$ cat config.mk
export PLATFORM = asap7
export DESIGN_NAME = tmds_rx_word_aligner
export DESIGN_NICKNAME = d
export VERILOG_FILES = /design/src/rtl/tmds_rx_word_aligner.sv
export SDC_FILE = /design/constraint.sdc
export NUM_CORES = 1
export LEC_CHECK = 0
export ABC_AREA = 0
export BUFFER_PORTS_ARGS = -buffer_cell BUFx4_ASAP7_75t_R
export CAP_MARGIN = 30
export CORE_ASPECT_RATIO = 0.9
export CORE_UTILIZATION = 62
export CORNER = WC
export DETAILED_ROUTE_END_ITERATION = 6
export PLACE_DENSITY = 0.93
export SYNTH_ARGS = -nofsm -noshare
export SYNTH_HDL_FRONTEND = slang
export SYNTH_SLANG_ARGS = --single-unit
export TNS_END_PERCENT = 30
$ cat constraint.sdc
# times in ps, capacitances in fF
create_clock -name clock -period 911 [get_ports clock]
set_input_delay 136.65 -clock clock [delete_from_list [all_inputs] [get_ports clock]]
set_output_delay 136.65 -clock clock [all_outputs]
set_load 3 [all_outputs]
$ cat src/rtl/tmds_rx_word_aligner.sv
// TMDS receive gearbox: packs 5-bit deserialiser chunks into 10-bit symbols and hunts for symbol alignment.
// Optional lossCount output is enabled by defining TMDS_RX_LOSS_COUNT_EN.
module tmds_rx_word_aligner #(
  parameter int LOCK_RUN     = 8,
  parameter int SEARCH_DWELL = 4096,
  parameter int LOSS_TIMEOUT = 1048576
) (
  input  logic       clock,
  input  logic       reset,
  input  logic       serialValid,
  input  logic [4:0] serialData,
  input  logic       forceRelock,
  output logic [9:0] word,
  output logic       wordValid,
  output logic       isControl,
  output logic       locked,
  output logic [3:0] offset
`ifdef TMDS_RX_LOSS_COUNT_EN
  ,
  output logic [7:0] lossCount
`endif
);

  localparam int RW = 8;
  localparam int DW = $clog2(SEARCH_DWELL + 1);
  localparam int GW = $clog2(LOSS_TIMEOUT + 1);
  localparam logic [RW-1:0] RUN_LIM   = RW'(LOCK_RUN);
  localparam logic [DW-1:0] DWELL_LIM = DW'(SEARCH_DWELL);
  localparam logic [GW-1:0] GAP_LIM   = GW'(LOSS_TIMEOUT);

  typedef enum logic {SEARCH, LOCKED} state_t;

  function automatic logic is_token(input logic [9:0] w);
    return (w == 10'h354) || (w == 10'h0AB) || (w == 10'h154) || (w == 10'h2AB);
  endfunction

  function automatic logic [9:0] select_word(input logic [19:0] h, input logic [3:0] o);
    logic [9:0] w;
    case (o)
      4'd0:    w = h[9:0];
      4'd1:    w = h[10:1];
      4'd2:    w = h[11:2];
      4'd3:    w = h[12:3];
      4'd4:    w = h[13:4];
      4'd5:    w = h[14:5];
      4'd6:    w = h[15:6];
      4'd7:    w = h[16:7];
      4'd8:    w = h[17:8];
      4'd9:    w = h[18:9];
      default: w = '0;
    endcase
    return w;
  endfunction

  function automatic logic [3:0] next_offset(input logic [3:0] o);
    return (o >= 4'd9) ? 4'd0 : o + 4'd1;
  endfunction

  function automatic logic [RW-1:0] sat_inc_run(input logic [RW-1:0] v);
    return (&v) ? v : v + 1'b1;
  endfunction

  function automatic logic [DW-1:0] sat_inc_dwell(input logic [DW-1:0] v);
    return (&v) ? v : v + 1'b1;
  endfunction

  function automatic logic [GW-1:0] sat_inc_gap(input logic [GW-1:0] v);
    return (&v) ? v : v + 1'b1;
  endfunction

  logic [19:0]   history;
  logic [19:0]   history_p0;
  logic          phase;
  logic [9:0]    word_p0;
  logic          ctl_p0;
  logic          vld_p0;
  logic [9:0]    word_p1;
  logic          ctl_p1;
  logic          vld_p1;

  state_t        state, state_n;
  logic [RW-1:0] run, run_n, run_inc;
  logic [DW-1:0] dwell, dwell_n, dwell_inc;
  logic [GW-1:0] gap, gap_n, gap_inc;
  logic [3:0]    offset_q, offset_n;

  // stage p0: shift in the new chunk and cut the candidate symbol at the current offset
  assign history_p0 = {serialData, history[19:5]};
  assign word_p0    = select_word(history_p0, offset_q);
  assign ctl_p0     = is_token(word_p0);
  assign vld_p0     = serialValid && phase;

  // stage p1: registered symbol, qualifier and control-token flag
  always_ff @(posedge clock) begin
    if (reset) begin
      history <= '0;
      phase   <= 1'b0;
      word_p1 <= '0;
      ctl_p1  <= 1'b0;
      vld_p1  <= 1'b0;
    end else begin
      vld_p1 <= vld_p0;
      if (serialValid) begin
        history <= history_p0;
        phase   <= ~phase;
      end
      if (vld_p0) begin
        word_p1 <= word_p0;
        ctl_p1  <= ctl_p0;
      end
    end
  end

  always_ff @(posedge clock) begin
    if (reset) begin
      state    <= SEARCH;
      run      <= '0;
      dwell    <= '0;
      gap      <= '0;
      offset_q <= '0;
    end else begin
      state    <= state_n;
      run      <= run_n;
      dwell    <= dwell_n;
      gap      <= gap_n;
      offset_q <= offset_n;
    end
  end

  // The alignment FSM steps once per emitted symbol, judging the symbol being registered this cycle.
  always_comb begin
    state_n   = state;
    run_n     = run;
    dwell_n   = dwell;
    gap_n     = gap;
    offset_n  = offset_q;
    run_inc   = ctl_p0 ? sat_inc_run(run) : '0;
    dwell_inc = sat_inc_dwell(dwell);
    gap_inc   = ctl_p0 ? '0 : sat_inc_gap(gap);
    if (forceRelock) begin
      state_n  = SEARCH;
      offset_n = next_offset(offset_q);
      run_n    = '0;
      dwell_n  = '0;
      gap_n    = '0;
    end else if (vld_p0) begin
      case (state)
        SEARCH: begin
          if (run_inc >= RUN_LIM) begin
            state_n = LOCKED;
            run_n   = '0;
            dwell_n = '0;
            gap_n   = '0;
          end else if (dwell_inc >= DWELL_LIM) begin
            offset_n = next_offset(offset_q);
            run_n    = '0;
            dwell_n  = '0;
          end else begin
            run_n   = run_inc;
            dwell_n = dwell_inc;
          end
        end
        LOCKED: begin
          if (gap_inc >= GAP_LIM) begin
            state_n = SEARCH;
            run_n   = '0;
            dwell_n = '0;
            gap_n   = '0;
          end else begin
            gap_n = gap_inc;
          end
        end
        default: state_n = SEARCH;
      endcase
    end
  end

  assign word      = word_p1;
  assign wordValid = vld_p1;
  assign isControl = ctl_p1;
  assign locked    = (state == LOCKED);
  assign offset    = offset_q;

`ifdef TMDS_RX_LOSS_COUNT_EN
  logic lost;
  assign lost = (state == LOCKED) && (state_n == SEARCH);

  always_ff @(posedge clock) begin
    if (reset) begin
      lossCount <= '0;
    end else if (lost && (lossCount != 8'hFF)) begin
      lossCount <= lossCount + 8'd1;
    end
  end
`endif

endmodule

$ cat asap7_excerpts/config.mk
# From asap7/config.mk (excerpt)
# The design's config.mk overrides what is set with ?=.
export DONT_USE_CELLS          = *x1p*_ASAP7* *xp*_ASAP7*
export DONT_USE_CELLS          += SDF* ICG*
export IO_PLACER_H             ?= M4
export IO_PLACER_V             ?= M5
export PLACE_DENSITY ?= 0.60
export MIN_ROUTING_LAYER       ?= M2
export MIN_CLK_ROUTING_LAYER   ?= M4
export MAX_ROUTING_LAYER       ?= M7
$ cat asap7_excerpts/tech.lef
# From asap7/lef/asap7_tech_1x_201209.lef (excerpt)
LAYER M2
  TYPE ROUTING ;
  DIRECTION HORIZONTAL ;
  WIDTH 0.018 ;
  PITCH 0.045 0.036 ;
END M2
LAYER M3
  TYPE ROUTING ;
  DIRECTION VERTICAL ;
  PITCH 0.036 ;
  WIDTH 0.018 ;
END M3
LAYER M4
  TYPE ROUTING ;
  DIRECTION HORIZONTAL ;
  PITCH 0.048 ;
  WIDTH 0.024 ;
END M4
LAYER M5
  TYPE ROUTING ;
  DIRECTION VERTICAL ;
  PITCH 0.048 ;
  WIDTH 0.024 ;
END M5
LAYER M6
  TYPE ROUTING ;
  DIRECTION HORIZONTAL ;
  PITCH 0.064 ;
  WIDTH 0.032 ;
END M6
LAYER M7
  TYPE ROUTING ;
  DIRECTION VERTICAL ;
  PITCH 0.064 ;
  WIDTH 0.032 ;
  TYPE ROUTING ;
  DIRECTION VERTICAL ;
END M7
# From asap7/lef/asap7sc7p5t_28_R_1x_220121a.lef (excerpt)
SITE asap7sc7p5t
  CLASS CORE ;
  SIZE 0.054 BY 0.270 ;
END asap7sc7p5t
$ cat asap7_excerpts/setRC.tcl
# From asap7/setRC.tcl (excerpt)
# Resistance in kohm and capacitance in fF, per um of wire. Final timing uses extracted values instead.
set_layer_rc -layer M2 -resistance 4.62311E-02 -capacitance 1.84542E-01
set_layer_rc -layer M3 -resistance 3.63251E-02 -capacitance 1.53955E-01
set_layer_rc -layer M4 -resistance 2.03083E-02 -capacitance 1.89434E-01
set_layer_rc -layer M5 -resistance 1.93005E-02 -capacitance 1.71593E-01
set_layer_rc -layer M6 -resistance 1.18619E-02 -capacitance 1.76146E-01
set_layer_rc -layer M7 -resistance 1.25311E-02 -capacitance 1.47030E-01
set_wire_rc -signal -resistance 3.23151E-02 -capacitance 1.73323E-01
set_wire_rc -clock -resistance 5.13971E-02 -capacitance 1.44549E-01
$ cat asap7_excerpts/cells.lib
/* An excerpt, not the whole library; the values are those that the flow read. It holds, for a
   selection of cell families, the type with the most total area after synthesis (run 1). Some cells
   of the worst setup path after layout (run 1) are included. Delay tables are given for some arcs
   of that path, cut to the rows and columns near its slews and loads. Where several tables fit an
   arc's edges, the slowest sets its delay; tables that set no delay on this path are left out.
   Units and nominal conditions, the same in each file, are given once. Everything else is left out.
   */
/* asap7/lib/NLDM/asap7sc7p5t_AO_RVT_SS_nldm_211120.lib.gz */
library (asap7sc7p5t_AO_RVT_SS_nldm_211120) {
  delay_model : table_lookup;
  capacitive_load_unit (1,ff);
  leakage_power_unit : "1pW";
  time_unit : "1ps";
  voltage_unit : "1V";
  nom_temperature : 100;
  nom_voltage : 0.63;
  operating_conditions (PVT_0P63V_100C) {
    process : 1;
    temperature : 100;
    voltage : 0.63;
  }
  lu_table_template (delay_template_7x7_x1) {
    variable_1 : input_net_transition;
    variable_2 : total_output_net_capacitance;
  }
  cell (AO21x1_ASAP7_75t_R) {
    area : 0.08748;
    pin (Y) {
      direction : output;
      function : "(A1 * A2) + (B)";
      max_capacitance : 46.08;
      timing () {
        related_pin : "B";
        timing_sense : positive_unate;
        timing_type : combinational;
        when : "(!A1 * A2)";
        cell_fall (delay_template_7x7_x1) {
          index_1 ("10, 20, 40, 80");
          index_2 ("0.72, 1.44, 2.88");
          values ( \
            "32.5565, 37.1781, 45.1118", \
            "34.9007, 39.5338, 47.4676", \
            "39.6074, 44.2429, 52.202", \
            "46.4002, 51.3717, 59.6695" \
          );
        }
      }
    }
    pin (A1) {
      direction : input;
      capacitance : 0.514506;
    }
    pin (A2) {
      direction : input;
      capacitance : 0.528252;
    }
    pin (B) {
      direction : input;
      capacitance : 0.529141;
    }
  }
  cell (AO32x1_ASAP7_75t_R) {
    area : 0.11664;
    pin (Y) {
      direction : output;
      function : "(A1 * A2 * A3) + (B1 * B2)";
      max_capacitance : 46.08;
      timing () {
        related_pin : "B1";
        timing_sense : positive_unate;
        timing_type : combinational;
        when : "(A1 * A2 * !A3 * B2)";
        cell_fall (delay_template_7x7_x1) {
          index_1 ("5, 10, 20, 40");
          index_2 ("0.72, 1.44");
          values ( \
            "42.4077, 47.6531", \
            "43.5939, 48.8593", \
            "46.2675, 51.5442", \
            "52.4547, 57.7129" \
          );
        }
      }
    }
    pin (A1) {
      direction : input;
      capacitance : 0.466978;
    }
    pin (A2) {
      direction : input;
      capacitance : 0.382854;
    }
    pin (A3) {
      direction : input;
      capacitance : 0.431154;
    }
    pin (B1) {
      direction : input;
      capacitance : 0.415392;
    }
    pin (B2) {
      direction : input;
      capacitance : 0.373094;
    }
  }
}
/* asap7/lib/NLDM/asap7sc7p5t_INVBUF_RVT_SS_nldm_220122.lib.gz */
library (asap7sc7p5t_INVBUF_RVT_SS_nldm_211120) {
  lu_table_template (delay_template_7x7_x1) {
    variable_1 : input_net_transition;
    variable_2 : total_output_net_capacitance;
  }
  cell (BUFx2_ASAP7_75t_R) {
    area : 0.0729;
    leakage_power () {
      value : 1885.9;
    }
    pin (Y) {
      direction : output;
      function : "A";
      max_capacitance : 92.16;
    }
    pin (A) {
      direction : input;
      capacitance : 0.5065;
    }
  }
  cell (BUFx3_ASAP7_75t_R) {
    area : 0.08748;
    pin (Y) {
      direction : output;
      function : "A";
      max_capacitance : 92.16;
      timing () {
        related_pin : "A";
        timing_sense : positive_unate;
        timing_type : combinational;
        cell_rise (delay_template_7x7_x1) {
          index_1 ("80, 160");
          index_2 ("5.76, 11.52, 23.04, 46.08");
          values ( \
            "54.324, 67.0602, 91.8163, 141.166", \
            "68.4197, 81.1013, 105.991, 155.123" \
          );
        }
      }
    }
    pin (A) {
      direction : input;
      capacitance : 0.587707;
    }
  }
}
/* asap7/lib/NLDM/asap7sc7p5t_OA_RVT_SS_nldm_211120.lib.gz */
library (asap7sc7p5t_OA_RVT_SS_nldm_211120) {
  lu_table_template (delay_template_7x7_x1) {
    variable_1 : input_net_transition;
    variable_2 : total_output_net_capacitance;
  }
  cell (OA211x2_ASAP7_75t_R) {
    area : 0.11664;
    leakage_power () {
      value : 2244.72;
    }
    pin (Y) {
      direction : output;
      function : "(A1 * B * C) + (A2 * B * C)";
      max_capacitance : 92.16;
      timing () {
        related_pin : "B";
        timing_sense : positive_unate;
        timing_type : combinational;
        when : "(A1 * !A2 * C)";
        cell_fall (delay_template_7x7_x1) {
          index_1 ("5, 10, 20, 40");
          index_2 ("5.76, 11.52");
          values ( \
            "68.9501, 85.4971", \
            "70.6417, 87.2095", \
            "73.8898, 90.4312", \
            "80.9167, 97.4909" \
          );
        }
      }
    }
    pin (A1) {
      direction : input;
      capacitance : 0.452518;
    }
    pin (A2) {
      direction : input;
      capacitance : 0.481403;
    }
    pin (B) {
      direction : input;
      capacitance : 0.364942;
    }
    pin (C) {
      direction : input;
      capacitance : 0.375156;
    }
  }
}
/* asap7/lib/NLDM/asap7sc7p5t_SEQ_RVT_SS_nldm_220123.lib */
library (asap7sc7p5t_SEQ_RVT_SS_nldm_220123) {
  lu_table_template (delay_template_7x7) {
    variable_1 : input_net_transition;
    variable_2 : total_output_net_capacitance;
  }
  cell (DFFHQNx1_ASAP7_75t_R) {
    area : 0.2916;
    leakage_power () {
      value : 3148.24;
    }
    pin (QN) {
      direction : output;
      function : "IQN";
      max_capacitance : 46.08;
    }
    pin (CLK) {
      direction : input;
      capacitance : 0.446638;
    }
    pin (D) {
      direction : input;
      capacitance : 0.524726;
    }
    ff (IQN,IQNN) {
      clocked_on : "CLK";
      next_state : "!D";
    }
  }
  cell (DFFHQNx2_ASAP7_75t_R) {
    area : 0.30618;
    pin (QN) {
      direction : output;
      function : "IQN";
      max_capacitance : 92.16;
      timing () {
        related_pin : "CLK";
        timing_sense : non_unate;
        timing_type : rising_edge;
        cell_rise (delay_template_7x7) {
          index_1 ("20, 40");
          index_2 ("11.52, 23.04");
          values ( \
            "129.742, 168.996", \
            "136.535, 175.774" \
          );
        }
      }
    }
    pin (CLK) {
      direction : input;
      capacitance : 0.44817;
    }
    pin (D) {
      direction : input;
      capacitance : 0.52508;
    }
    ff (IQN,IQNN) {
      clocked_on : "CLK";
      next_state : "!D";
    }
  }
}
/* asap7/lib/NLDM/asap7sc7p5t_SIMPLE_RVT_SS_nldm_211120.lib.gz */
library (asap7sc7p5t_SIMPLE_RVT_SS_nldm_211120) {
  lu_table_template (delay_template_7x7_x1) {
    variable_1 : input_net_transition;
    variable_2 : total_output_net_capacitance;
  }
  cell (NOR2x1_ASAP7_75t_R) {
    area : 0.08748;
    pin (Y) {
      direction : output;
      function : "(!A * !B)";
      max_capacitance : 46.08;
      timing () {
        related_pin : "A";
        timing_sense : negative_unate;
        timing_type : combinational;
        cell_fall (delay_template_7x7_x1) {
          index_1 ("80, 160");
          index_2 ("0.72, 1.44");
          values ( \
            "32.5823, 38.8807", \
            "45.3184, 54.0087" \
          );
        }
      }
    }
    pin (A) {
      direction : input;
      capacitance : 0.940205;
    }
    pin (B) {
      direction : input;
      capacitance : 0.955654;
    }
  }
  cell (OR3x1_ASAP7_75t_R) {
    area : 0.08748;
    leakage_power () {
      value : 1201.74;
    }
    pin (Y) {
      direction : output;
      function : "(A) + (B) + (C)";
      max_capacitance : 46.08;
    }
    pin (A) {
      direction : input;
      capacitance : 0.549179;
    }
    pin (B) {
      direction : input;
      capacitance : 0.510903;
    }
    pin (C) {
      direction : input;
      capacitance : 0.511424;
    }
  }
  cell (OR4x1_ASAP7_75t_R) {
    area : 0.10206;
    pin (Y) {
      direction : output;
      function : "(A) + (B) + (C) + (D)";
      max_capacitance : 46.08;
      timing () {
        related_pin : "D";
        timing_sense : positive_unate;
        timing_type : combinational;
        cell_fall (delay_template_7x7_x1) {
          index_1 ("5, 10, 20, 40");
          index_2 ("1.44, 2.88, 5.76");
          values ( \
            "63.1783, 73.3117, 90.016", \
            "64.2198, 74.318, 91.0416", \
            "66.0229, 76.118, 92.8381", \
            "69.2171, 79.3043, 96.0238" \
          );
        }
      }
    }
    pin (A) {
      direction : input;
      capacitance : 0.553988;
    }
    pin (B) {
      direction : input;
      capacitance : 0.50988;
    }
    pin (C) {
      direction : input;
      capacitance : 0.505853;
    }
    pin (D) {
      direction : input;
      capacitance : 0.524946;
    }
  }
}
The excerpt's cells in the synthesized netlist (run 1)
{ "synth_cell_usage": {"columns": ["cell_type", "n", "area_um2"], "rows": [
  ["DFFHQNx1", 68, 19.829],
  ["OA211x2", 42, 4.899],
  ["OR3x1", 50, 4.374],
  ["BUFx2", 59, 4.301],
  ["AO21x1", 38, 3.324],
  ["OR4x1", 27, 2.756],
  ["NOR2x1", 27, 2.362],
  ["BUFx3", 17, 1.487],
  ["AO32x1", 10, 1.166],
  ["other types (31)", 289, 27.265],
  ["total", 627, 71.763]
]} }

Cell delays on the worst setup path of the routed design (run 1)
With extracted wires. A load is pins plus wire; the timer also models wire resistance, so a delay can differ from the table's value at that load.
{ "layout_launch": {"path_type": "register to register", "launch_clock_arrival_ps": 92.0} }
{ "layout_arcs": {"columns": ["cell_type", "arc", "edges", "input_wire_delay_ps", "input_slew_ps", "load_fF", "cell_delay_ps", "t_out_ps"], "rows": [
  ["DFFHQNx2", "CLK -> QN", "rise -> rise", 0.0, 33.7, 13.05, 139.1, 231.1],
  ["BUFx3", "A -> Y", "rise -> rise", 1.4, 117.2, 20.29, 91.1, 323.7],
  ["NOR2x1", "A -> Y", "rise -> fall", 4.0, 109.0, 0.65, 36.5, 364.2],
  ["AO21x1", "B -> Y", "fall -> fall", 0.0, 34.5, 0.47, 36.7, 400.9],
  ["AO32x1", "B1 -> Y", "fall -> fall", 0.0, 14.7, 0.75, 45.1, 446.0],
  ["OR4x1", "D -> Y", "fall -> fall", 0.1, 19.6, 3.47, 79.3, 525.5],
  ["OR5x1", "C -> Y", "fall -> fall", 0.2, 51.3, 0.79, 76.1, 601.7],
  ["OA33x2", "B1 -> Y", "fall -> fall", 0.1, 26.7, 2.32, 66.4, 668.3],
  ["BUFx2", "A -> Y", "fall -> fall", 0.2, 31.6, 9.36, 58.0, 726.5],
  ["AO21x1", "B -> Y", "fall -> fall", 1.5, 56.6, 0.51, 41.0, 768.9],
  ["OA211x2", "B -> Y", "fall -> fall", 0.0, 14.0, 7.05, 75.0, 844.0],
  ["OA211x2", "C -> Y", "fall -> fall", 1.2, 57.3, 0.64, 70.8, 916.0]
]} }
{ "layout_capture": {"t_arrival_ps": 916.0, "t_required_ps": 998.2, "setup_slack_ps": 82.2} }

==> results of run 1 <==
[worst max path at each step]
stage | end | slack, ps | cells past startpoint
5_1_grt | gap[6] | 68 | 11
4_1_cts | gap[6] | 94 | 11
3_5_place_dp | gap[6] | 99 | 11
3_3_place_gp | gap[12] | 111 | 11
2_1_floorplan | dwell[7] | 226 | 13
6_report | gap[12] | 82 | 11
[cell usage in the layout (no fill, tap or decap), types with 18 or more instances in the layout]
cell	instances
AND2x2_ASAP7_75t_R	18
AND3x1_ASAP7_75t_R	39
AO21x1_ASAP7_75t_R	38
BUFx4_ASAP7_75t_R	34
DFFHQNx1_ASAP7_75t_R	64
INVx1_ASAP7_75t_R	57
NAND2x1_ASAP7_75t_R	49
NOR2x1_ASAP7_75t_R	27
OA211x2_ASAP7_75t_R	42
OA21x2_ASAP7_75t_R	23
OR3x1_ASAP7_75t_R	50
OR4x1_ASAP7_75t_R	27
[state kept, by name (all words and copies together), names as in the netlist]
name and flops:
gap 20, history 15, dwell 12, word 10, offset 4, run 3, isControl 1, locked 1
phase 1, wordValid 1
[metal layers]
metal / global-route usage, % / vias to the layer above / routed length (µm)
M1: - / 2120 / -
M2: 24.31 / 2942 / 506
M3: 20.63 / 435 / 677
M4: 3.826 / 43 / 175
M5: 2.448 / 5 / 36
M6: 0 / 0 / 3
M7: 0 / - / 0
[synth_stat cells, types with 2 or more instances]
master / instances / share of area [%]
DFFHQNx1_ASAP7_75t_R: 68 / 28
BUFx2_ASAP7_75t_R: 59 / 6.0
INVx1_ASAP7_75t_R: 57 / 3.5
OR3x1_ASAP7_75t_R: 50 / 6.1
NAND2x1_ASAP7_75t_R: 49 / 6.0
OA211x2_ASAP7_75t_R: 42 / 6.8
AND3x1_ASAP7_75t_R: 39 / 4.8
AO21x1_ASAP7_75t_R: 38 / 4.6
NOR2x1_ASAP7_75t_R: 27 / 3.3
OR4x1_ASAP7_75t_R: 27 / 3.8
OA21x2_ASAP7_75t_R: 23 / 3.3
AND2x2_ASAP7_75t_R: 18 / 2.2
BUFx3_ASAP7_75t_R: 17 / 2.1
OR2x2_ASAP7_75t_R: 15 / 1.8
OAI21x1_ASAP7_75t_R: 14 / 2.3
AND4x1_ASAP7_75t_R: 13 / 1.8
AO32x1_ASAP7_75t_R: 10 / 1.6
AO221x1_ASAP7_75t_R: 7 / 1.4
NAND3x1_ASAP7_75t_R: 6 / 1.3
OR5x1_ASAP7_75t_R: 6 / 0.98
AND5x1_ASAP7_75t_R: 5 / 0.81
BUFx6f_ASAP7_75t_R: 5 / 1.0
OAI22x1_ASAP7_75t_R: 5 / 1.0
AOI211x1_ASAP7_75t_R: 4 / 0.98
AO31x2_ASAP7_75t_R: 3 / 0.98
AOI21x1_ASAP7_75t_R: 3 / 0.49
AOI22x1_ASAP7_75t_R: 2 / 0.41
BUFx4f_ASAP7_75t_R: 2 / 0.33
XNOR2x2_ASAP7_75t_R: 2 / 0.45
[critical path, delay by kind of cell (launching register included)]
family	cells	cell delay, ps
AO/OA/AOI/OAI	6	335
AND/OR/NAND/NOR	3	192
buffers and inverters	2	149
flip-flops	1	139
[final cells by class]
| class | instances | area (µm²) | share of cell area [%] |
|---|---|---|---|
| sequential | 68 | 19.89 | 27.64 |
| tap | 74 | 2.158 | 2.999 |
| multi-input combinational | 415 | 42.21 | 58.66 |
| clock buffer | 16 | 1.866 | 2.594 |
| inverter | 60 | 2.712 | 3.769 |
| timing repair buffer | 32 | 3.120 | 4.336 |
[cells by family after synthesis]
family / after synthesis / synth area share, %
buf+inv: 144 / 13.55
xor+xnor: 2 / 0.4470
flops: 68 / 27.63
compound gates: 155 / 24.83
simple gates: 258 / 33.54
[through the flow]
step | util (%) | total power [mW]
4_1_cts | 63.82 | 0.1547
3_3_place_gp | 62.16 | 0.1040
6_report | 63.82 | 0.1548
2_1_floorplan | - | 0.1030
3_5_place_dp | 62.16 | 0.1044
5_1_grt | 63.82 | 0.1587
[power groups by stage]
stage	sequential (mW)	clock [mW]	combinational, mW
2_1_floorplan	0.0758	0	0.0272
4_1_cts	0.0755	0.0529	0.0263
3_3_place_gp	0.0781	0	0.0259
3_5_place_dp	0.0782	0	0.0262
6_report	0.0757	0.0526	0.0266
5_1_grt	0.0757	0.0554	0.0276
==> flow_results.xml, run 1 <==
<?xml version="1.0" encoding="UTF-8"?>
<metrics>
  <group name="min_path">
    <metric name="hold_class" unit="">in2reg</metric>
    <metric name="source_of_the_worst_hold_timing_path" unit="">reset</metric>
    <metric name="worst_hold_path.num_cells" unit="">2</metric>
    <metric name="whs_endpoint" unit="">offset[2]</metric>
  </group>
  <group name="final_layout">
    <metric name="diodes" unit="">0</metric>
    <metric name="fill_cell_count" unit="">546</metric>
    <metric name="area_delta_synth_final" unit="%">0.2638</metric>
    <metric name="num-nets-final" unit="">595</metric>
    <metric name="proportion_of_layout_cells_with_a_drive_suffix_above_1" unit="%">27.75</metric>
    <metric name="postLayoutCellArea" unit="µm²">71.95</metric>
    <metric name="layout.cells.non_filler" unit="">665</metric>
  </group>
  <group name="cts">
    <metric name="cts-buffers-inserted" unit="">9</metric>
    <metric name="cts_hold_repair.buffers" unit="">0</metric>
    <metric name="cts.path.max_buffers" unit="">2</metric>
    <metric name="ctsResizeCount" unit="">0</metric>
    <metric name="clock_tree_from_tritoncts" unit="">done</metric>
    <metric name="clockRootBuffer" unit="">BUFx4_ASAP7_75t_R</metric>
    <metric name="insertion_delay" unit="ps">92</metric>
    <metric name="cts_post_setup_buffers_inserted" unit="">0</metric>
    <metric name="clock_sinks" unit="">68</metric>
    <metric name="h-tree-depth" unit="">3</metric>
    <metric name="clkSlewWorstSetupHoldPaths" unit="ps">34</metric>
  </group>
  <group name="timing">
    <metric name="hold-worst-slack" unit="ps">70.37</metric>
    <metric name="achievable-frequency" unit="GHz">1.207</metric>
    <metric name="post-route-worst-setup-slack" unit="ps">82.21</metric>
    <metric name="post-route-period-util" unit="%">90.98</metric>
    <metric name="final-setup-viol-count" unit="">0</metric>
    <metric name="relSlewSlack" unit="%">16.63</metric>
    <metric name="final_sum_of_negative_setup_slack" unit="ps">0</metric>
    <metric name="maxSlewViolCount" unit="">0</metric>
    <metric name="finalClockSkew" unit="ps">6.834</metric>
    <metric name="timing_worst_slew_pin_value" unit="ps">266.8</metric>
    <metric name="final_period_minus_worst_setup_slack" unit="ps">828.8</metric>
    <metric name="rsz0062_at_grt" unit="">false</metric>
    <metric name="hold_violations" unit="">0</metric>
  </group>
  <group name="setup_path">
    <metric name="cp-end-kind" unit="">flip-flop</metric>
    <metric name="crit_path_cell_trace" unit="">BUFx3 -&gt; NOR2x1 -&gt; AO21x1 -&gt; AO32x1 -&gt; OR4x1 -&gt; OR5x1 -&gt; OA33x2 -&gt; BUFx2 -&gt; AO21x1 -&gt; OA211x2 -&gt; OA211x2</metric>
    <metric name="critical_path_required" unit="ps">998</metric>
    <metric name="crit_path_max_fanout" unit="">28</metric>
    <metric name="setup.reg_to_reg.worst_slack" unit="ps">82</metric>
    <metric name="critical-path-slowest-cell" unit="">DFFHQNx2_ASAP7_75t_R</metric>
    <metric name="critPathKind" unit="">reg2reg</metric>
    <metric name="rr_endpoint" unit="">gap[12]</metric>
    <metric name="critPathArrivalTime" unit="ps">916</metric>
    <metric name="r2r_cells" unit="">11</metric>
    <metric name="startpoint" unit="">offset[0]</metric>
    <metric name="regToRegStartpoint" unit="">offset[0]</metric>
    <metric name="worst_path_largest_cell_delay" unit="ps">139</metric>
    <metric name="critPathLaunchType" unit="">flip-flop</metric>
  </group>
  <group name="die">
    <metric name="chipHeight" unit="µm">12.21</metric>
    <metric name="placementRows" unit="">37</metric>
    <metric name="floorplan.initialDensity" unit="%">63.65</metric>
    <metric name="boundaryPins" unit="">26</metric>
    <metric name="dieArea" unit="µm²">162.8</metric>
    <metric name="die-width" unit="µm">13.34</metric>
    <metric name="core_area" unit="µm²">112.7</metric>
  </group>
  <group name="route">
    <metric name="total_wire_length" unit="µm">1399</metric>
    <metric name="drt_drc_violations_left" unit="">0</metric>
    <metric name="drt-vias-per-instance" unit="">8.338</metric>
    <metric name="dr_total_vias" unit="">5545</metric>
    <metric name="first_pass_iters" unit="">4</metric>
    <metric name="antenna_violating_nets_post_route" unit="">0</metric>
    <metric name="drt_first_iter_violations" unit="">244</metric>
    <metric name="drt-wirelength-per-cell" unit="µm">2.104</metric>
  </group>
  <group name="logic_synthesis">
    <metric name="ys_types" unit="">40</metric>
    <metric name="most_frequently_used_flop_master_after_synthesis" unit="">DFFHQNx1_ASAP7_75t_R</metric>
    <metric name="postSynthNetCount" unit="">636</metric>
    <metric name="synth-seq-area-share" unit="%">27.63</metric>
    <metric name="synthesis.area" unit="µm²">71.76</metric>
    <metric name="synthesis.yosys.warnings" unit="">1</metric>
    <metric name="synthCells" unit="">627</metric>
    <metric name="syn-mean-instance-area" unit="µm²">0.1145</metric>
    <metric name="asr_flop_ratio_synth" unit="%">0</metric>
    <metric name="seq_cells_post_synth" unit="">68</metric>
  </group>
  <group name="run">
    <metric name="drv.max_cap_violation_count" unit="">0</metric>
  </group>
  <group name="power">
    <metric name="seqPwrFrac" unit="%">48.9</metric>
    <metric name="switching_power" unit="µW">41.98</metric>
    <metric name="sw_frac_of_total" unit="%">27.12</metric>
    <metric name="ir_drop" unit="µV">1326</metric>
    <metric name="p_int" unit="µW">111.9</metric>
    <metric name="power_frac_clock" unit="%">33.9</metric>
    <metric name="p_leak" unit="nW">923.3</metric>
    <metric name="power_per_cell_area" unit="mW/mm²">2152</metric>
    <metric name="combinationalPowerShare" unit="%">17.2</metric>
  </group>
  <group name="placement">
    <metric name="placed_cells_incl_taps" unit="">649</metric>
    <metric name="place.gp.congestion" unit="">0.6011</metric>
    <metric name="postPlaceCellArea" unit="µm²">70.09</metric>
    <metric name="place.port_buffers" unit="">25</metric>
    <metric name="hpwl_reported_at_the_end_of_detailed_placement" unit="µm">983.8</metric>
    <metric name="pre_cts_slack" unit="ps">99.41</metric>
  </group>
  <group name="run_status">
    <metric name="status" unit="">completed</metric>
  </group>
  <group name="grt">
    <metric name="grt_overflow_total" unit="">0</metric>
    <metric name="maximum_number_of_pins_on_one_net_before_global_route_repair" unit="">39</metric>
    <metric name="first_global_vias" unit="">4938</metric>
    <metric name="wire_length_of_the_first_global_routing_pass" unit="µm">2285</metric>
    <metric name="total_routing_usage_reported_by_global_routing" unit="%">10.49</metric>
  </group>
</metrics>
No activity file was read; power rests on OpenSTA's default activity.
==> run 2, diff against run 1 <==
--- a/config.mk
+++ b/config.mk
@@ -11,8 +11,10 @@
 export CORE_ASPECT_RATIO = 0.9
 export CORE_UTILIZATION = 62
 export CORNER = WC
+export CTS_BUF_LIST = BUFx16f_ASAP7_75t_R
 export DETAILED_ROUTE_END_ITERATION = 6
 export PLACE_DENSITY = 0.93
+export SKIP_LAST_GASP = 1
 export SYNTH_ARGS = -nofsm -noshare
 export SYNTH_HDL_FRONTEND = slang
 export SYNTH_SLANG_ARGS = --single-unit
==> run 2 against run 1 <==
Compared with the run above:
- power up 21%
- worst setup slack better by 1.1 ps
- clock power increased by 60%
- combinational power hardly changed
- sequential share of layout area down 0.52 points
- first-iteration DRC count decreased by 1.6%
- register-to-register slack barely moved
- routed wire length is 1.2% higher
- sequential cell count is the same
==> flow_results.xml, run 2 (synthesis gave the netlist of run 1 again) <==
<?xml version="1.0" encoding="UTF-8"?>
<metrics>
  <group name="run_status">
    <metric name="status" unit="">completed</metric>
  </group>
  <group name="setup_path">
    <metric name="r2r_cells" unit="">11</metric>
    <metric name="critPathLaunchType" unit="">flip-flop</metric>
    <metric name="setup.reg_to_reg.worst_slack" unit="ps">83</metric>
    <metric name="startpoint" unit="">offset[0]</metric>
    <metric name="cp-end-kind" unit="">flip-flop</metric>
    <metric name="critPathKind" unit="">reg2reg</metric>
    <metric name="critPathArrivalTime" unit="ps">885</metric>
    <metric name="rr_endpoint" unit="">gap[3]</metric>
    <metric name="crit_path_max_fanout" unit="">28</metric>
    <metric name="critical_path_required" unit="ps">969</metric>
    <metric name="regToRegStartpoint" unit="">offset[0]</metric>
    <metric name="worst_setup_path_endpoint" unit="">gap[3]</metric>
  </group>
  <group name="timing">
    <metric name="timing_worst_slew_pin_value" unit="ps">268.1</metric>
    <metric name="final_period_minus_worst_setup_slack" unit="ps">827.7</metric>
    <metric name="final-setup-viol-count" unit="">0</metric>
    <metric name="rsz0062_at_grt" unit="">false</metric>
    <metric name="relSlewSlack" unit="%">16.22</metric>
    <metric name="post-route-period-util" unit="%">90.86</metric>
    <metric name="achievable-frequency" unit="GHz">1.208</metric>
    <metric name="finalClockSkew" unit="ps">6.013</metric>
    <metric name="hold_violations" unit="">0</metric>
    <metric name="hold-worst-slack" unit="ps">98.82</metric>
    <metric name="maxSlewViolCount" unit="">0</metric>
    <metric name="final_sum_of_negative_setup_slack" unit="ps">0</metric>
  </group>
  <group name="grt">
    <metric name="grt_overflow_total" unit="">0</metric>
    <metric name="maximum_number_of_pins_on_one_net_before_global_route_repair" unit="">39</metric>
    <metric name="wire_length_of_the_first_global_routing_pass" unit="µm">2317</metric>
    <metric name="total_routing_usage_reported_by_global_routing" unit="%">10.77</metric>
    <metric name="first_global_vias" unit="">4991</metric>
  </group>
  <group name="die">
    <metric name="placementRows" unit="">37</metric>
    <metric name="floorplan.initialDensity" unit="%">63.65</metric>
    <metric name="core_area" unit="µm²">112.7</metric>
    <metric name="chipHeight" unit="µm">12.21</metric>
    <metric name="dieArea" unit="µm²">162.8</metric>
    <metric name="die-width" unit="µm">13.34</metric>
    <metric name="boundaryPins" unit="">26</metric>
  </group>
  <group name="final_layout">
    <metric name="num-nets-final" unit="">595</metric>
    <metric name="multi_input_comb_area" unit="µm²">42.21</metric>
    <metric name="proportion_of_layout_cells_with_a_drive_suffix_above_1" unit="%">27.24</metric>
    <metric name="diodes" unit="">0</metric>
    <metric name="seq_area" unit="µm²">19.89</metric>
    <metric name="fill_cell_count" unit="">533</metric>
    <metric name="registers.top_by_ff_count" unit="">gap</metric>
    <metric name="area_delta_synth_final" unit="%">2.194</metric>
    <metric name="largest_register_ffs" unit="">20</metric>
    <metric name="most-common-layout-cells" unit="">DFFHQNx1_ASAP7_75t_R, INVx1_ASAP7_75t_R, OR3x1_ASAP7_75t_R</metric>
    <metric name="leading_cell_type_in_the_layout_fill_and_taps_excluded" unit="">DFFHQNx1_ASAP7_75t_R</metric>
    <metric name="layout_top_registers" unit="">gap (20), history (15), dwell (12)</metric>
  </group>
  <group name="route">
    <metric name="drt-wirelength-per-cell" unit="µm">2.129</metric>
    <metric name="drt-vias-per-instance" unit="">8.373</metric>
    <metric name="drt_first_iter_violations" unit="">240</metric>
    <metric name="first_pass_iters" unit="">6</metric>
    <metric name="antenna_violating_nets_post_route" unit="">0</metric>
    <metric name="total_wire_length" unit="µm">1416</metric>
    <metric name="wl_m4" unit="µm">182</metric>
    <metric name="drt_drc_violations_left" unit="">0</metric>
    <metric name="dr_total_vias" unit="">5568</metric>
    <metric name="m3RoutedLength" unit="µm">683</metric>
    <metric name="routedLengthm2" unit="µm">505</metric>
  </group>
  <group name="power">
    <metric name="power_per_cell_area" unit="mW/mm²">2558</metric>
    <metric name="ir_drop" unit="µV">2371</metric>
    <metric name="p_leak" unit="nW">958.6</metric>
  </group>
  <group name="min_path">
    <metric name="hold_class" unit="">reg2reg</metric>
  </group>
  <group name="run">
    <metric name="drv.max_cap_violation_count" unit="">0</metric>
  </group>
  <group name="cts">
    <metric name="clkSlewWorstSetupHoldPaths" unit="ps">15</metric>
    <metric name="insertion_delay" unit="ps">68</metric>
    <metric name="h-tree-depth" unit="">3</metric>
    <metric name="cts_hold_repair.buffers" unit="">0</metric>
    <metric name="ctsResizeCount" unit="">0</metric>
    <metric name="cts-buffers-inserted" unit="">9</metric>
    <metric name="clock_tree_from_tritoncts" unit="">done</metric>
    <metric name="cts.path.max_buffers" unit="">2</metric>
    <metric name="cts_post_setup_buffers_inserted" unit="">0</metric>
    <metric name="clock_sinks" unit="">68</metric>
    <metric name="clockRootBuffer" unit="">BUFx16f_ASAP7_75t_R</metric>
  </group>
  <group name="placement">
    <metric name="hpwl_reported_at_the_end_of_detailed_placement" unit="µm">983.8</metric>
    <metric name="place.gp.congestion" unit="">0.6011</metric>
    <metric name="place.port_buffers" unit="">25</metric>
  </group>
</metrics>
-- run 2: changes by cell type in the layout (fill, tap and decap cells not counted) --
cell                 before  now
INVx1_ASAP7_75t_R        57   60
BUFx10_ASAP7_75t_R        3    0
INVx2_ASAP7_75t_R         1    5
BUFx2_ASAP7_75t_R         6    3
BUFx4f_ASAP7_75t_R        1    0
BUFx16f_ASAP7_75t_R       0    9
BUFx4_ASAP7_75t_R        34   25
-- run 2: worst min path at each step --
stage / to / cells after the start / slack (ps) / startpoint
5_1_grt: gap[13] / 2 / 101 / gap[13]
3_3_place_gp: gap[13] / 2 / 96 / gap[13]
4_1_cts: gap[13] / 2 / 98 / gap[13]
2_1_floorplan: gap[13] / 2 / 92 / gap[13]
3_5_place_dp: gap[13] / 2 / 97 / gap[13]
6_report: gap[13] / 2 / 99 / gap[13]
-- run 2: report_power, final --
part	leakage (nW)	internal, mW	switching (mW)
clock	67.5	0.0541	0.0302
combinational	712	0.0114	0.0146
sequential	180	0.0730	0.00353
-- run 2: routing by layer --
metal	global-route usage (%)	vias to the layer above	share of wire, %
M2	24.73	2903	36
M1	-	2120	-
M5	3.366	0	3.1
M7	0	-	0
M4	3.851	48	13
M6	0	0	0
M3	20.81	497	48
-- run 2: area by class of cell --
| class | instances | area share [%] |
|---|---|---|
| tap | 74 | 2.942 |
| multi-input combinational | 415 | 57.55 |
| clock inverter | 7 | 0.4970 |
| sequential | 68 | 27.12 |
| timing repair buffer | 32 | 4.254 |
| clock buffer | 9 | 3.936 |
| inverter | 60 | 3.698 |
-- run 2: critical path, cell delays in order, from the launching register on --
cell and delay (ps):
DFFHQNx2_ASAP7_75t_R 133, BUFx3_ASAP7_75t_R 91, NOR2x1_ASAP7_75t_R 36, AO21x1_ASAP7_75t_R 37, AO32x1_ASAP7_75t_R 45, OR4x1_ASAP7_75t_R 79, OR5x1_ASAP7_75t_R 76, OA33x2_ASAP7_75t_R 66
BUFx2_ASAP7_75t_R 57, OA21x2_ASAP7_75t_R 77, AND2x2_ASAP7_75t_R 60, AO32x1_ASAP7_75t_R 51
-- run 2: metrics by stage --
step                power (mW)  cells  util, %  worst slack (ps)  cell area (µm²)
floorplan               0.1030    627        -             226.1            71.76
global placement        0.1040    649    62.16             110.5            70.09
detailed placement      0.1044    649    62.16             99.41            70.09
CTS                     0.1878    665    65.05             96.01            73.34
global route            0.1922    665    65.05             70.54            73.34
finish                  0.1876    665    65.05             83.26            73.34
==> run 3, diff against run 2 <==
--- a/config.mk
+++ b/config.mk
@@ -11,7 +11,7 @@
 export CORE_ASPECT_RATIO = 0.9
 export CORE_UTILIZATION = 62
 export CORNER = WC
-export CTS_BUF_LIST = BUFx16f_ASAP7_75t_R
+export CTS_BUF_LIST = BUFx8_ASAP7_75t_R BUFx16f_ASAP7_75t_R
 export DETAILED_ROUTE_END_ITERATION = 6
 export PLACE_DENSITY = 0.93
 export SKIP_LAST_GASP = 1
==> run 3 against run 2 <==
Compared with the run above:
- first-iteration DRC count rose by 13%
- fmax fell by 0.10%
- clock skew fell by 1.5 ps
- critical endpoint unchanged
==> flow_results.xml, run 3 (synthesis gave the netlist of run 1 again) <==
<?xml version="1.0" encoding="UTF-8"?>
<metrics>
  <group name="die">
    <metric name="die-width" unit="µm">13.34</metric>
    <metric name="placementRows" unit="">37</metric>
    <metric name="floorplan.initialDensity" unit="%">63.65</metric>
    <metric name="dieArea" unit="µm²">162.8</metric>
    <metric name="boundaryPins" unit="">26</metric>
    <metric name="chipHeight" unit="µm">12.21</metric>
    <metric name="core_area" unit="µm²">112.7</metric>
  </group>
  <group name="grt">
    <metric name="total_routing_usage_reported_by_global_routing" unit="%">10.62</metric>
    <metric name="wire_length_of_the_first_global_routing_pass" unit="µm">2296</metric>
    <metric name="grt_overflow_total" unit="">0</metric>
    <metric name="maximum_number_of_pins_on_one_net_before_global_route_repair" unit="">39</metric>
    <metric name="first_global_vias" unit="">4976</metric>
  </group>
  <group name="placement">
    <metric name="place.gp.congestion" unit="">0.6011</metric>
    <metric name="placed_cells_incl_taps" unit="">649</metric>
    <metric name="place.port_buffers" unit="">25</metric>
    <metric name="postPlaceCellArea" unit="µm²">70.09</metric>
    <metric name="hpwl_reported_at_the_end_of_detailed_placement" unit="µm">983.8</metric>
  </group>
  <group name="final_layout">
    <metric name="proportion_of_layout_cells_with_a_drive_suffix_above_1" unit="%">27.24</metric>
    <metric name="final_core_utilization" unit="%">63.99</metric>
    <metric name="registers.top_by_ff_count" unit="">gap</metric>
    <metric name="postLayoutCellArea" unit="µm²">72.14</metric>
    <metric name="layout.cells.non_filler" unit="">665</metric>
    <metric name="area_delta_synth_final" unit="%">0.5278</metric>
    <metric name="diodes" unit="">0</metric>
    <metric name="largest_register_ffs" unit="">20</metric>
    <metric name="layout_top_registers" unit="">gap (20), history (15), dwell (12)</metric>
    <metric name="leading_cell_type_in_the_layout_fill_and_taps_excluded" unit="">DFFHQNx1_ASAP7_75t_R</metric>
    <metric name="most-common-layout-cells" unit="">DFFHQNx1_ASAP7_75t_R, INVx1_ASAP7_75t_R, OR3x1_ASAP7_75t_R</metric>
    <metric name="num-nets-final" unit="">595</metric>
  </group>
  <group name="setup_path">
    <metric name="worst_path_largest_cell_delay" unit="ps">136</metric>
    <metric name="cp-end-kind" unit="">flip-flop</metric>
    <metric name="crit_path_max_fanout" unit="">28</metric>
    <metric name="critical-path-top-cell-by-count" unit="">AO32x1_ASAP7_75t_R</metric>
    <metric name="critPathTopFamily" unit="">compound AO/OA/AOI/OAI gates</metric>
    <metric name="setup.reg_to_reg.worst_slack" unit="ps">82</metric>
    <metric name="critical_path_required" unit="ps">982</metric>
    <metric name="critPathKind" unit="">reg2reg</metric>
    <metric name="crit_path_cell_trace" unit="">BUFx3 -&gt; NOR2x1 -&gt; AO21x1 -&gt; AO32x1 -&gt; OR4x1 -&gt; OR5x1 -&gt; OA33x2 -&gt; BUFx2 -&gt; OA21x2 -&gt; AND2x2 -&gt; AO32x1</metric>
    <metric name="critPathBufInv" unit="">2</metric>
    <metric name="critical-path-slowest-cell" unit="">DFFHQNx2_ASAP7_75t_R</metric>
    <metric name="critPathArrivalTime" unit="ps">899</metric>
    <metric name="critPathLaunchType" unit="">flip-flop</metric>
  </group>
  <group name="route">
    <metric name="antenna_violating_nets_post_route" unit="">0</metric>
    <metric name="drt_first_iter_violations" unit="">270</metric>
    <metric name="drt-wirelength-per-cell" unit="µm">2.117</metric>
    <metric name="dr_total_vias" unit="">5539</metric>
    <metric name="m3RoutedLength" unit="µm">683</metric>
    <metric name="first_pass_iters" unit="">4</metric>
    <metric name="wl_m4" unit="µm">180</metric>
    <metric name="drt_drc_violations_left" unit="">0</metric>
    <metric name="routedLengthm2" unit="µm">499</metric>
    <metric name="drt-vias-per-instance" unit="">8.329</metric>
    <metric name="total_wire_length" unit="µm">1408</metric>
  </group>
  <group name="cts">
    <metric name="cts_hold_repair.buffers" unit="">0</metric>
    <metric name="clock_tree_from_tritoncts" unit="">done</metric>
    <metric name="clockRootBuffer" unit="">BUFx8_ASAP7_75t_R</metric>
    <metric name="clock_sinks" unit="">68</metric>
    <metric name="insertion_delay" unit="ps">77</metric>
    <metric name="h-tree-depth" unit="">3</metric>
    <metric name="ctsResizeCount" unit="">0</metric>
    <metric name="clkSlewWorstSetupHoldPaths" unit="ps">22</metric>
    <metric name="cts.path.max_buffers" unit="">2</metric>
    <metric name="cts_post_setup_buffers_inserted" unit="">0</metric>
    <metric name="cts-buffers-inserted" unit="">9</metric>
  </group>
  <group name="timing">
    <metric name="final_sum_of_negative_setup_slack" unit="ps">0</metric>
    <metric name="relSlewSlack" unit="%">18.87</metric>
    <metric name="maxSlewViolCount" unit="">0</metric>
    <metric name="post-route-period-util" unit="%">90.95</metric>
    <metric name="rsz0062_at_grt" unit="">false</metric>
    <metric name="hold_violations" unit="">0</metric>
    <metric name="final_period_minus_worst_setup_slack" unit="ps">828.6</metric>
    <metric name="achievable-frequency" unit="GHz">1.207</metric>
    <metric name="finalClockSkew" unit="ps">4.515</metric>
    <metric name="timing_worst_slew_pin_value" unit="ps">259.6</metric>
    <metric name="final-setup-viol-count" unit="">0</metric>
  </group>
  <group name="power">
    <metric name="p_int" unit="µW">113.8</metric>
    <metric name="power_per_cell_area" unit="mW/mm²">2188</metric>
    <metric name="ir_drop" unit="µV">1660</metric>
    <metric name="power_frac_clock" unit="%">35.0</metric>
    <metric name="p_leak" unit="nW">927.2</metric>
    <metric name="combinationalPowerShare" unit="%">16.9</metric>
    <metric name="sw_frac_of_total" unit="%">27.28</metric>
    <metric name="seqPwrFrac" unit="%">48.2</metric>
    <metric name="power.total" unit="µW">157.8</metric>
    <metric name="switching_power" unit="µW">43.06</metric>
  </group>
  <group name="run_status">
    <metric name="status" unit="">completed</metric>
  </group>
  <group name="min_path">
    <metric name="hold_class" unit="">in2reg</metric>
  </group>
  <group name="run">
    <metric name="drv.max_cap_violation_count" unit="">0</metric>
  </group>
</metrics>
==> run 3: changes by cell type in the layout (fill, tap and decap cells not counted) <==
cell | previous run | this run
BUFx16f_ASAP7_75t_R | 9 | 0
BUFx8_ASAP7_75t_R | 0 | 10
INVx2_ASAP7_75t_R | 5 | 4
==> run 3: worst paths after layout <==
kind / from / end / cells past startpoint
setup / recovery: offset[0] / gap[3] / 11
hold / removal: reset / offset[2] / 2
hold reg to reg: gap[13] / gap[13] / 2
setup reg to reg: offset[0] / gap[3] / 11
==> run 3: area by class of cell <==
cell class | count | area [µm²]
inverter | 60 | 2.712
sequential | 68 | 19.89
fill | 542 | 40.61
timing repair buffer | 32 | 3.120
multi-input combinational | 415 | 42.21
tap | 74 | 2.158
clock inverter | 6 | 0.3062
clock buffer | 10 | 1.750
==> run 3: through the flow <==
stage          setup WS [ps]  hold slack, ps
6_report               82.42           90.40
4_1_cts                95.87           89.24
3_5_place_dp           99.41           97.36
5_1_grt                71.18           87.25
2_1_floorplan          226.1           91.92
3_3_place_gp           110.5           95.58
==> run 3: routing by layer <==
layer	global-route usage, %	share of wire (%)
M6	0	0
M5	2.958	3.2
M4	3.826	13
M2	24.38	35
M3	20.74	49
M7	0	0
==> run 3: power by group through the flow <==
stage               registers, mW  logic, mW  clock network, mW
floorplan                  0.0758     0.0272                  0
global placement           0.0781     0.0259                  0
detailed placement         0.0782     0.0262                  0
CTS                        0.0759     0.0263             0.0556
global route               0.0761     0.0276             0.0584
finish                     0.0760     0.0266             0.0552
